[config.mk]
export PLATFORM = asap7
export DESIGN_NAME = wb_line_arbiter_flat
export DESIGN_NICKNAME = d
export VERILOG_FILES = /design/src/rtl/wb_line_arbiter_pkg.sv /design/src/rtl/wb_line_arbiter_if.sv /design/src/rtl/wb_line_arbiter_rr_pick.sv /design/src/rtl/wb_line_arbiter.sv /design/src/flat_wrapper.sv
export SDC_FILE = /design/constraint.sdc
export NUM_CORES = 1
export LEC_CHECK = 0
export ABC_AREA = 1
export BUFFER_PORTS_ARGS = -buffer_cell BUFx2_ASAP7_75t_R
export CORE_AREA = 1 1 28.6 28.8
export CORNER = WC
export CTS_BUF_LIST = BUFx8_ASAP7_75t_R
export DETAILED_ROUTE_END_ITERATION = 12
export DIE_AREA = 0 0 29.6 29.8
export GPL_ROUTABILITY_DRIVEN = 0
export GPL_TIMING_DRIVEN = 0
export PLACE_DENSITY = 0.44
export SLEW_MARGIN = 15
export SYNTH_ARGS = -nofsm -noshare
export SYNTH_HDL_FRONTEND = slang
export SYNTH_SLANG_ARGS = --single-unit
[constraint.sdc]
# times in ps, capacitances in fF
create_clock -name clk -period 290 [get_ports clk]
set_clock_uncertainty 5 [all_clocks]
set_input_delay 14.5 -clock clk [delete_from_list [all_inputs] [get_ports clk]]
set_output_delay 14.5 -clock clk [all_outputs]
set_load 0.5 [all_outputs]
[src/rtl/wb_line_arbiter_pkg.sv]
// Shared types and line-bus widths for the two-master cache-line Wishbone arbiter.
package wb_line_arbiter_pkg;

    localparam int LINE_ADDR_W = 12;
    localparam int LINE_DATA_W = 128;
    localparam int LINE_SEL_W  = 16;

    typedef enum logic [1:0] {ARB_IDLE, ARB_GNT0, ARB_GNT1} arb_state_t;

endpackage

[src/rtl/wb_line_arbiter_if.sv]
// One cache-line Wishbone link; master drives the cycle, slave returns ack/data.
interface wb_line_arbiter_if
    import wb_line_arbiter_pkg::*;
#(
    parameter int ADDR_W = LINE_ADDR_W,
    parameter int DATA_W = LINE_DATA_W,
    parameter int SEL_W  = LINE_SEL_W
);
    logic              cyc;
    logic              stb;
    logic              we;
    logic [ADDR_W-1:0] adr;
    logic [DATA_W-1:0] dat_m;
    logic [SEL_W-1:0]  sel;
    logic              ack;
    logic [DATA_W-1:0] dat_s;

    modport master (output cyc, stb, we, adr, dat_m, sel, input  ack, dat_s);
    modport slave  (input  cyc, stb, we, adr, dat_m, sel, output ack, dat_s);
endinterface

[src/rtl/wb_line_arbiter_rr_pick.sv]
// Two-way round-robin picker: on a tie the master that was not granted last wins.
module wb_rr_pick (
    input  logic [1:0] i_req,
    input  logic       i_last,
    output logic       o_valid,
    output logic       o_pick
);
    assign o_valid = |i_req;
    assign o_pick  = (&i_req) ? ~i_last : i_req[1];
endmodule

[src/rtl/wb_line_arbiter.sv]
// Merges I-cache (m0) and D-cache (m1) line masters onto one memory port,
// one line transaction per grant with an idle cycle between grants.
module wb_line_arbiter
    import wb_line_arbiter_pkg::*;
#(
    parameter int ADDR_W = LINE_ADDR_W,
    parameter int DATA_W = LINE_DATA_W,
    parameter int SEL_W  = LINE_SEL_W
) (
    input  logic          clk,
    input  logic          rst_n,
    wb_line_arbiter_if.slave  m0,
    wb_line_arbiter_if.slave  m1,
    wb_line_arbiter_if.master s
);
    arb_state_t        r_state, w_state_nxt;
    logic              r_last, w_last_nxt;
    logic [1:0]        w_req;
    logic              w_pick_vld, w_pick;
    logic [ADDR_W-1:0] w_adr;
    logic [DATA_W-1:0] w_dat_m, w_dat_s;
    logic [SEL_W-1:0]  w_sel;

    assign w_req   = {m1.cyc & m1.stb, m0.cyc & m0.stb};
    assign w_dat_s = s.dat_s;

    wb_rr_pick u_pick (
        .i_req   (w_req),
        .i_last  (r_last),
        .o_valid (w_pick_vld),
        .o_pick  (w_pick)
    );

    // r_last resets to 1 so master 0 wins the first tie.
    always_ff @(posedge clk or negedge rst_n) begin
        if (!rst_n) begin
            r_state <= ARB_IDLE;
            r_last  <= 1'b1;
        end else begin
            r_state <= w_state_nxt;
            r_last  <= w_last_nxt;
        end
    end

    // A grant ends on the memory ack or when the owner drops cyc (abort).
    always_comb begin
        w_state_nxt = r_state;
        w_last_nxt  = r_last;
        case (r_state)
            ARB_IDLE: if (w_pick_vld) begin
                w_state_nxt = w_pick ? ARB_GNT1 : ARB_GNT0;
                w_last_nxt  = w_pick;
            end
            ARB_GNT0: if (s.ack || !m0.cyc) w_state_nxt = ARB_IDLE;
            ARB_GNT1: if (s.ack || !m1.cyc) w_state_nxt = ARB_IDLE;
            default:  w_state_nxt = ARB_IDLE;
        endcase
    end

    // Granted master's fields pass through unlatched; idle drives everything to 0.
    always_comb begin
        s.cyc    = 1'b0;
        s.stb    = 1'b0;
        s.we     = 1'b0;
        w_adr    = '0;
        w_dat_m  = '0;
        w_sel    = '0;
        m0.ack   = 1'b0;
        m0.dat_s = '0;
        m1.ack   = 1'b0;
        m1.dat_s = '0;
        case (r_state)
            ARB_GNT0: begin
                s.cyc    = m0.cyc;
                s.stb    = m0.stb;
                s.we     = m0.we;
                w_adr    = m0.adr;
                w_dat_m  = m0.dat_m;
                w_sel    = m0.sel;
                m0.ack   = s.ack;
                m0.dat_s = w_dat_s;
            end
            ARB_GNT1: begin
                s.cyc    = m1.cyc;
                s.stb    = m1.stb;
                s.we     = m1.we;
                w_adr    = m1.adr;
                w_dat_m  = m1.dat_m;
                w_sel    = m1.sel;
                m1.ack   = s.ack;
                m1.dat_s = w_dat_s;
            end
            default: ;
        endcase
        s.adr   = w_adr;
        s.dat_m = w_dat_m;
        s.sel   = w_sel;
    end
endmodule

[src/flat_wrapper.sv]
// flat-port wrapper written by rule: the top's interface ports become plain ports
module wb_line_arbiter_flat import wb_line_arbiter_pkg::*;
#(
    parameter int ADDR_W = LINE_ADDR_W,
    parameter int DATA_W = LINE_DATA_W,
    parameter int SEL_W  = LINE_SEL_W
)
  (clk, rst_n, m0_cyc, m0_stb, m0_we, m0_adr, m0_dat_m, m0_sel, m0_ack, m0_dat_s, m1_cyc, m1_stb, m1_we, m1_adr, m1_dat_m, m1_sel, m1_ack, m1_dat_s, s_cyc, s_stb, s_we, s_adr, s_dat_m, s_sel, s_ack, s_dat_s);
  wb_line_arbiter_if #(.ADDR_W(ADDR_W), .DATA_W(DATA_W), .SEL_W(SEL_W)) m0_i ();
  wb_line_arbiter_if #(.ADDR_W(ADDR_W), .DATA_W(DATA_W), .SEL_W(SEL_W)) m1_i ();
  wb_line_arbiter_if #(.ADDR_W(ADDR_W), .DATA_W(DATA_W), .SEL_W(SEL_W)) s_i ();
  input  logic clk;
  input  logic rst_n;
  input wire logic [$bits(m0_i.cyc)-1:0] m0_cyc;
  input wire logic [$bits(m0_i.stb)-1:0] m0_stb;
  input wire logic [$bits(m0_i.we)-1:0] m0_we;
  input wire logic [$bits(m0_i.adr)-1:0] m0_adr;
  input wire logic [$bits(m0_i.dat_m)-1:0] m0_dat_m;
  input wire logic [$bits(m0_i.sel)-1:0] m0_sel;
  output wire logic [$bits(m0_i.ack)-1:0] m0_ack;
  output wire logic [$bits(m0_i.dat_s)-1:0] m0_dat_s;
  input wire logic [$bits(m1_i.cyc)-1:0] m1_cyc;
  input wire logic [$bits(m1_i.stb)-1:0] m1_stb;
  input wire logic [$bits(m1_i.we)-1:0] m1_we;
  input wire logic [$bits(m1_i.adr)-1:0] m1_adr;
  input wire logic [$bits(m1_i.dat_m)-1:0] m1_dat_m;
  input wire logic [$bits(m1_i.sel)-1:0] m1_sel;
  output wire logic [$bits(m1_i.ack)-1:0] m1_ack;
  output wire logic [$bits(m1_i.dat_s)-1:0] m1_dat_s;
  output wire logic [$bits(s_i.cyc)-1:0] s_cyc;
  output wire logic [$bits(s_i.stb)-1:0] s_stb;
  output wire logic [$bits(s_i.we)-1:0] s_we;
  output wire logic [$bits(s_i.adr)-1:0] s_adr;
  output wire logic [$bits(s_i.dat_m)-1:0] s_dat_m;
  output wire logic [$bits(s_i.sel)-1:0] s_sel;
  input wire logic [$bits(s_i.ack)-1:0] s_ack;
  input wire logic [$bits(s_i.dat_s)-1:0] s_dat_s;
  assign m0_i.cyc = m0_cyc;
  assign m0_i.stb = m0_stb;
  assign m0_i.we = m0_we;
  assign m0_i.adr = m0_adr;
  assign m0_i.dat_m = m0_dat_m;
  assign m0_i.sel = m0_sel;
  assign m0_ack = m0_i.ack;
  assign m0_dat_s = m0_i.dat_s;
  assign m1_i.cyc = m1_cyc;
  assign m1_i.stb = m1_stb;
  assign m1_i.we = m1_we;
  assign m1_i.adr = m1_adr;
  assign m1_i.dat_m = m1_dat_m;
  assign m1_i.sel = m1_sel;
  assign m1_ack = m1_i.ack;
  assign m1_dat_s = m1_i.dat_s;
  assign s_cyc = s_i.cyc;
  assign s_stb = s_i.stb;
  assign s_we = s_i.we;
  assign s_adr = s_i.adr;
  assign s_dat_m = s_i.dat_m;
  assign s_sel = s_i.sel;
  assign s_i.ack = s_ack;
  assign s_i.dat_s = s_dat_s;
  wb_line_arbiter #(.ADDR_W(ADDR_W), .DATA_W(DATA_W), .SEL_W(SEL_W)) u_core (.clk(clk), .rst_n(rst_n), .m0(m0_i), .m1(m1_i), .s(s_i));
endmodule
==> results of run 1 <==
[layout by cell type, fill, tap and decap left out, types with 4 or more instances in the layout]
cell	instances
INVx1	4
NAND2x1	6
BUFx6f	48
BUFx12f	23
BUFx4f	5
BUFx2	859
AO22x1	39
AO22x2	120
AND3x1	255
BUFx3	44
[final cells by class]
| cell class | instances | share of cell area |
|---|---|---|
| Timing Repair Buffer | 893 | 0.491 |
| Multi-Input combinational cell | 433 | 0.345 |
| Buffer | 89 | 0.0939 |
| Tap cell | 256 | 0.0543 |
| Sequential cell | 3 | 0.00828 |
| Clock buffer | 3 | 0.00382 |
| Inverter | 5 | 0.00234 |
| Tie cell | 3 | 0.000955 |
| Clock inverter | 1 | 0.000318 |
[registers in the layout, indices dropped and copies added, names as in the netlist]
name            count
u_core.r_last       1
u_core.r_state      2
[logic make-up (layout without fill, tap and decap cells)]
logic type / Yosys count / after routing / share of synthesized area
AND/OR/NAND/NOR: 269 / 269 / 0.421
AO/OA/AOI/OAI: 164 / 164 / 0.408
buffers and inverters: 95 / 991 / 0.150
flip-flops: 3 / 3 / 0.0201
other: 1 / 3 / 0.000775
[path summary, 6_finish.rpt]
check / endpoint / cells past startpoint / slack (ps)
worst max-delay path: s_dat_m[113] / 7 / -128
worst min-delay path: u_core.r_state[1] / 3 / 0.1
worst max register to register: u_core.r_state[0] / 7 / -45
worst min register to register: u_core.r_last / 3 / 97
max in group asynchronous: u_core.r_last / 4 / 237
min in group asynchronous: u_core.r_last / 4 / 8
[synth_stat cells, types with 2 or more instances]
| library cell | number |
|---|---|
| DFFASRHQNx1 | 3 |
| OAI21x1 | 2 |
| AO22x1 | 50 |
| INVx2 | 2 |
| BUFx3 | 26 |
| NAND2x1 | 6 |
| AND3x1 | 258 |
| NOR2x2 | 2 |
| BUFx2 | 43 |
| NAND3x1 | 2 |
| BUFx6f | 12 |
| AO22x2 | 109 |
| BUFx4f | 9 |
| INVx1 | 3 |
[routing by layer]
| metal | vias to the layer above | GRT usage | share of wire |
|---|---|---|---|
| M1 | 3876 | - | - |
| M2 | 5218 | 0.126 | 0.29 |
| M3 | 1364 | 0.126 | 0.39 |
| M4 | 518 | 0.0577 | 0.18 |
| M5 | 8 | 0.0520 | 0.13 |
| M6 | 8 | 0.000920 | 0.0012 |
| M7 | - | 0.00113 | 0.0015 |
[power breakdown]
group	total (mW)	internal (mW)	switching, mW
Sequential	0.0110	0.0103	0.000725
Combinational	0.710	0.413	0.295
Clock	0.0336	0.0277	0.00586
Total	0.754	0.451	0.301
[worst register-to-register path: stages, from the launching register on]
cell	delay, ps
DFFASRHQNx1	89
BUFx6f	39
BUFx3	33
NOR2x2	27
BUFx6f	36
BUFx3	40
NAND3x1	22
OAI21x1	14
[timing repair]
action                     in CTS  in global routing
pin swaps                       3                  1
hold buffers                    3                  0
hold endpoints to repair        3                  0
gates cloned                    2                  8
setup buffers                  13                  3
setup endpoints to repair     420                420
resized for setup             106                 82
==> results.md, run 1 <==
* Run status: finished, violations left
* Violated checks: negative setup slack
* Share of the synthesized area in the top cell type at 0.400
* Number of vias after detailed routing at 11,000
* Final design area excluding fillers at 137 um2
* Final period demand of the worst path at 418 ps
* Final cell utilization of the core at 0.181
* Min-delay src: m1_cyc
* Clock buffers created by TritonCTS at 3
* Critical Path Start: u_core.r_state[0]
* Number of fill cells at 3,280
* Place WS at -172 ps
* Dpl cells at 1,655
* Launch instance of the worst register-to-register path: u_core.r_state[0]
* Overflow left after global routing at 0
* Largest net degree at the start of global routing at 11
* Die outline height at 29.8 um
* Worst-case clock buffer depth at 2
* Average via count per standard cell at 6.52
* Leakage power at 2280 nW
* Max-Cap Viols at 0
* Total power after layout at 754 uW
* Endpoint class of the critical path: primary output
* Worst path setup slack after routing at -128 ps
* Placeable core area at 758 um2
* Iter 0 DRT Violations at 209
* Fraction of layout instances using a drive strength above 1 at 0.778
* Clock input transition at the sequential cells of the worst setup and hold paths at 13 ps
* Cell at the root of the clock tree: BUFx8
* PD cells at 5490 nW/um2
* Type of origin of the critical path: flip-flop
* Final hold slack at 0.147 ps
* Top cell type by total area after synthesis: AND3x1
* Antenna Cells at 0
* Routed M3 length at 2290 um
* Number of global-route vias before repair at 10,600
* Worst Path Class, Setup: reg2out
* Count of unresolved DRC violations after routing at 0
* Worst min path class: in2reg
* Sequential fraction of the synthesis area at 0.0201
* Worst slew pin tran at 76.1 ps
* Multi-input combinational cell area at 47.3 um2
* Worst slew slack as a fraction of its limit at 0.762
* Cell occurring most often along the worst timing path: BUFx6f
* Fin. Hold Viols at 0
* TritonCTS clock tree: built
* Cells along the critical path: BUFx6f > INVx5 > NOR2x2 > BUFx6f > BUFx6f > AO22x2 > BUFx2
* Final setup violation count at 420
* Area Growth Syn to Fin at 143%
* Flip-flop cell with the highest count after synthesis: DFFASRHQNx1
* M4 WL post-DR at 1060 um
* Largest delay contributor family on the critical path: buffers and inverters
* Total clock sinks at 3
* Placement Rows at 102
* Number of synthesized register bits at 3
* Layout net count at 1,880
* Number of buffer and inverter instances along the worst setup path at 5
* 1st-pass router iterations at 4
* Synthesized netlist cell count at 532
* Max stage delay on crit path at 89 ps
* Average wire per cell in the routed design at 3.48 um
* Achievable frequency at 2390 MHz
* Final ANT Viol Nets at 0
* CP Data Required Time at 271 ps
* Die area at 882 um2
* Data arrival time at the worst-slack endpoint at 399 ps
* RSZ-0062 raised after global routing: yes
* Slowest-stage cell, CP: DFFASRHQNx1
* Placed instance area at 127 um2
* Number of input and output port buffers inserted at 865
* Top cells by area, synth: AND3x1 40%, AO22x2 28%, AO22x1 12%
* X dimension of the die at 29.6 um
* Post-synthesis instance area at 56.5 um2
* Routed length on M2 at 1730 um
* Number of warning messages in the yosys log at 1
* Distinct cell type count after synthesis at 19
* Count of placed standard cells in the final layout, fillers left out at 1,686
* Peak ir drop on the vdd network at 0.00130 V
* Top-Level Pins at 866
* Total global-route track usage at 0.0726
* Async SR Flop Fraction at 1.00
* Clock Latency Late Sink at 57 ps
* Slew Viols, Final at 0
* Setup TNS Final at -44,985 ps
* H-tree depth reported by CTS at 1
* Initial core utilization at 0.0745
* First-pass GRT wire length at 7580 um
* Crit share post-route at 1.44
* Post-DP HPWL at 5310 um
* Mean area per synthesized cell at 0.106 um2
* Worst Path Max Fanout at 10
* Detailed Route WL at 5860 um
* Sequential cell area at 1.14 um2
Note: power is estimated with default switching activity, not from simulation.
==> run 2, diff against run 1 <==
--- a/config.mk
+++ b/config.mk
@@ -5,13 +5,13 @@
 export SDC_FILE = /design/constraint.sdc
 export NUM_CORES = 1
 export LEC_CHECK = 0
-export ABC_AREA = 1
+export ABC_AREA = 0
 export BUFFER_PORTS_ARGS = -buffer_cell BUFx2_ASAP7_75t_R
-export CORE_AREA = 1 1 28.6 28.8
+export CORE_AREA = 1 1 28.9 29.1
 export CORNER = WC
 export CTS_BUF_LIST = BUFx8_ASAP7_75t_R
 export DETAILED_ROUTE_END_ITERATION = 12
-export DIE_AREA = 0 0 29.6 29.8
+export DIE_AREA = 0 0 29.9 30.1
 export GPL_ROUTABILITY_DRIVEN = 0
 export GPL_TIMING_DRIVEN = 0
 export PLACE_DENSITY = 0.44
==> results.md, run 2 <==
* Violated checks: negative setup slack
* Routed M3 length at 2740 um
* Run status: finished, violations left
* Final period demand of the worst path at 419 ps
* Total clock sinks at 3
* Routed length on M2 at 2130 um
* Peak ir drop on the vdd network at 0.00119 V
* Largest register by flop count: u_core.r_state
* Sequential fraction of the synthesis area at 0.0197
* Number of flip-flops in the largest register at 2
* Worst Path Max Fanout at 10
* Flip-flop cell with the highest count after synthesis: DFFASRHQNx1
* TritonCTS clock tree: built
* Most common cell after layout, fill and taps aside: BUFx2
* Total power after layout at 670 uW
* Area Growth Syn to Fin at 139%
* Clock buffers created by TritonCTS at 3
* Crit share post-route at 1.44
* Synthesized netlist cell count at 531
* Async SR Flop Fraction at 1.00
* Data arrival time at the worst-slack endpoint at 399 ps
* Number of global-route vias before repair at 10,700
* Worst Path Class, Setup: reg2out
* Die outline height at 30.1 um
* Top cells by area, synth: AND3x1 39%, AO22x2 38%, BUFx6f 6.1%
* Fin. Hold Viols at 0
* Top-Level Pins at 866
* Iter 0 DRT Violations at 184
* Proportion of total power due to net switching at 0.404
* Number of input and output port buffers inserted at 865
* 1st-pass router iterations at 4
* Mean area per synthesized cell at 0.109 um2
* Registers with the highest flip-flop counts: u_core.r_state: 2 flops, u_core.r_last: 1 flops
* Most frequent cells after synthesis: 259 x AND3x1, 150 x AO22x2, 42 x BUFx2
* Leakage power at 2360 nW
* Placeable core area at 775 um2
* Clock network power share at 0.050
* Worst-case clock buffer depth at 2
* Worst min path class: in2async
* RSZ-0062 raised after global routing: yes
* Distinct cell type count after synthesis at 19
* Number of vias after detailed routing at 11,400
* X dimension of the die at 29.9 um
* Share of the synthesized area in the top cell type at 0.393
* First-pass GRT wire length at 8530 um
* Worst slew pin tran at 80.3 ps
* Max-Cap Viols at 0
* Place WS at -105 ps
* Fraction of layout instances using a drive strength above 1 at 0.806
* Achievable frequency at 2390 MHz
* Largest net degree at the start of global routing at 12
* Final hold slack at 8.32 ps
* Worst slew slack as a fraction of its limit at 0.749
* Worst path setup slack after routing at -129 ps
* Post-synthesis instance area at 57.7 um2
* Int Power at 397 uW
* Total global-route track usage at 0.0834
* Type of origin of the critical path: flip-flop
* Antenna Cells at 0
* Number of synthesized register bits at 3
* CP Data Required Time at 271 ps
* Final ANT Viol Nets at 0
* Average via count per standard cell at 6.74
* M4 WL post-DR at 1140 um
* Library cell with the highest instance count after synthesis: AND3x1
* Average wire per cell in the routed design at 4.02 um
* Net Sw Power at 271 uW
* PD cells at 4860 nW/um2
* Clock Latency Late Sink at 57 ps
* Layout net count at 1,876
* Commonest cells after routing, fill and taps aside: 864 x BUFx2, 252 x AND3x1, 150 x AO22x2, 51 x BUFx6f, 39 x BUFx3
* Initial core utilization at 0.0744
* Comb pwr share at 0.931
* Placement Rows at 103
* Top cell type by total area after synthesis: AND3x1
* Endpoint class of the critical path: primary output
* Overflow left after global routing at 0
* Detailed Route WL at 6770 um
* Cell at the root of the clock tree: BUFx8
* H-tree depth reported by CTS at 1
* Clock input transition at the sequential cells of the worst setup and hold paths at 13 ps
* Die area at 900 um2
* Final setup violation count at 420
* Slew Viols, Final at 0
* Proportion of power drawn by flip-flops and latches at 0.019
* Post-DP HPWL at 6130 um
* Number of warning messages in the yosys log at 1
* Count of unresolved DRC violations after routing at 0
==> run 2: cell types whose count changed in the layout (fill, tap and decap cells not counted), sizes merged, moves of 2 or more <==
cell | previous run | this run
NOR2 | 2 | 0
AO32 | 0 | 2
NAND3 | 2 | 0
NAND2 | 6 | 1
AND2 | 1 | 3
==> run 2: final cells by class <==
type	count	area [um2]
Fill cell	3407	637
Timing Repair Buffer	889	67.0
Multi-Input combinational cell	428	47.5
Buffer	94	13.6
Tap cell	258	7.52
Sequential cell	3	1.14
Clock buffer	3	0.525
Inverter	5	0.379
Tie cell	3	0.131
Clock inverter	1	0.0437
==> run 2: worst max-delay path, cell delays in order (launching register included) <==
cell,delay [ps]
DFFASRHQNx1,89
BUFx6f,40
INVx8,13
AND2x6,42
BUFx6f,40
BUFx6f,34
AO22x2,35
BUFx2,33
==> run 2: repair_timing <==
action / CTS / global route
cloned: 7 / 4
hold buffers: 3 / 0
pin swaps: 9 / 4
setup buffers: 9 / 1
gates resized for setup: 118 / 57
endpoints found under the hold margin: 3 / 0
setup endpoints to repair: 420 / 420
==> run 2: final timing paths <==
kind	slack (ps)	from	to	depth (start not counted)
setup reg to reg	-61	u_core.r_state[0]	u_core.r_state[0]	7
hold / removal	8	rst_n	u_core.r_last	4
max in group asynchronous	237	rst_n	u_core.r_last	4
hold reg to reg	87	u_core.r_last	u_core.r_last	1
setup / recovery	-129	u_core.r_state[0]	s_dat_m[122]	7
min in group clk	18	m1_stb	u_core.r_last	4
==> run 2: logic make-up (layout without fill, tap and decap cells) <==
family | after synthesis | after routing | share of synthesized area
AO/OA/AOI/OAI | 163 | 163 | 0.408
other | 1 | 3 | 0.000758
AND/OR/NAND/NOR | 265 | 265 | 0.405
buffers and inverters | 99 | 992 | 0.167
flip-flops | 3 | 3 | 0.0197
==> run 2: layer usage <==
metal | track usage | part of all wire | vias to the layer above
M7 | 0 | 0.00044 | -
M6 | 0 | 0 | 2
M5 | 0.0509 | 0.11 | 2
M4 | 0.0645 | 0.17 | 522
M3 | 0.151 | 0.40 | 1317
M2 | 0.149 | 0.31 | 5642
M1 | - | - | 3870
==> run 2: power by group through the flow <==
stage                     Sequential, mW  Clock [mW]  Combinational [mW]
final                             0.0126      0.0336               0.624
after global routing              0.0128      0.0346               0.654
after CTS                         0.0126      0.0339               0.613
after detailed placement          0.0127           0               0.563
after global placement            0.0127           0               0.563
after floorplan                   0.0124           0               0.257
==> run 2: metrics by stage <==
stage	utilization	area, um2	std cells	setup TNS (ps)
floorplan	-	57.8	533	-19.7
global placement	0.166	128	1656	-24334
detailed placement	0.166	128	1656	-24617
CTS	0.174	135	1679	-44785
global route	0.178	138	1684	-49677
finish	0.178	138	1684	-42863
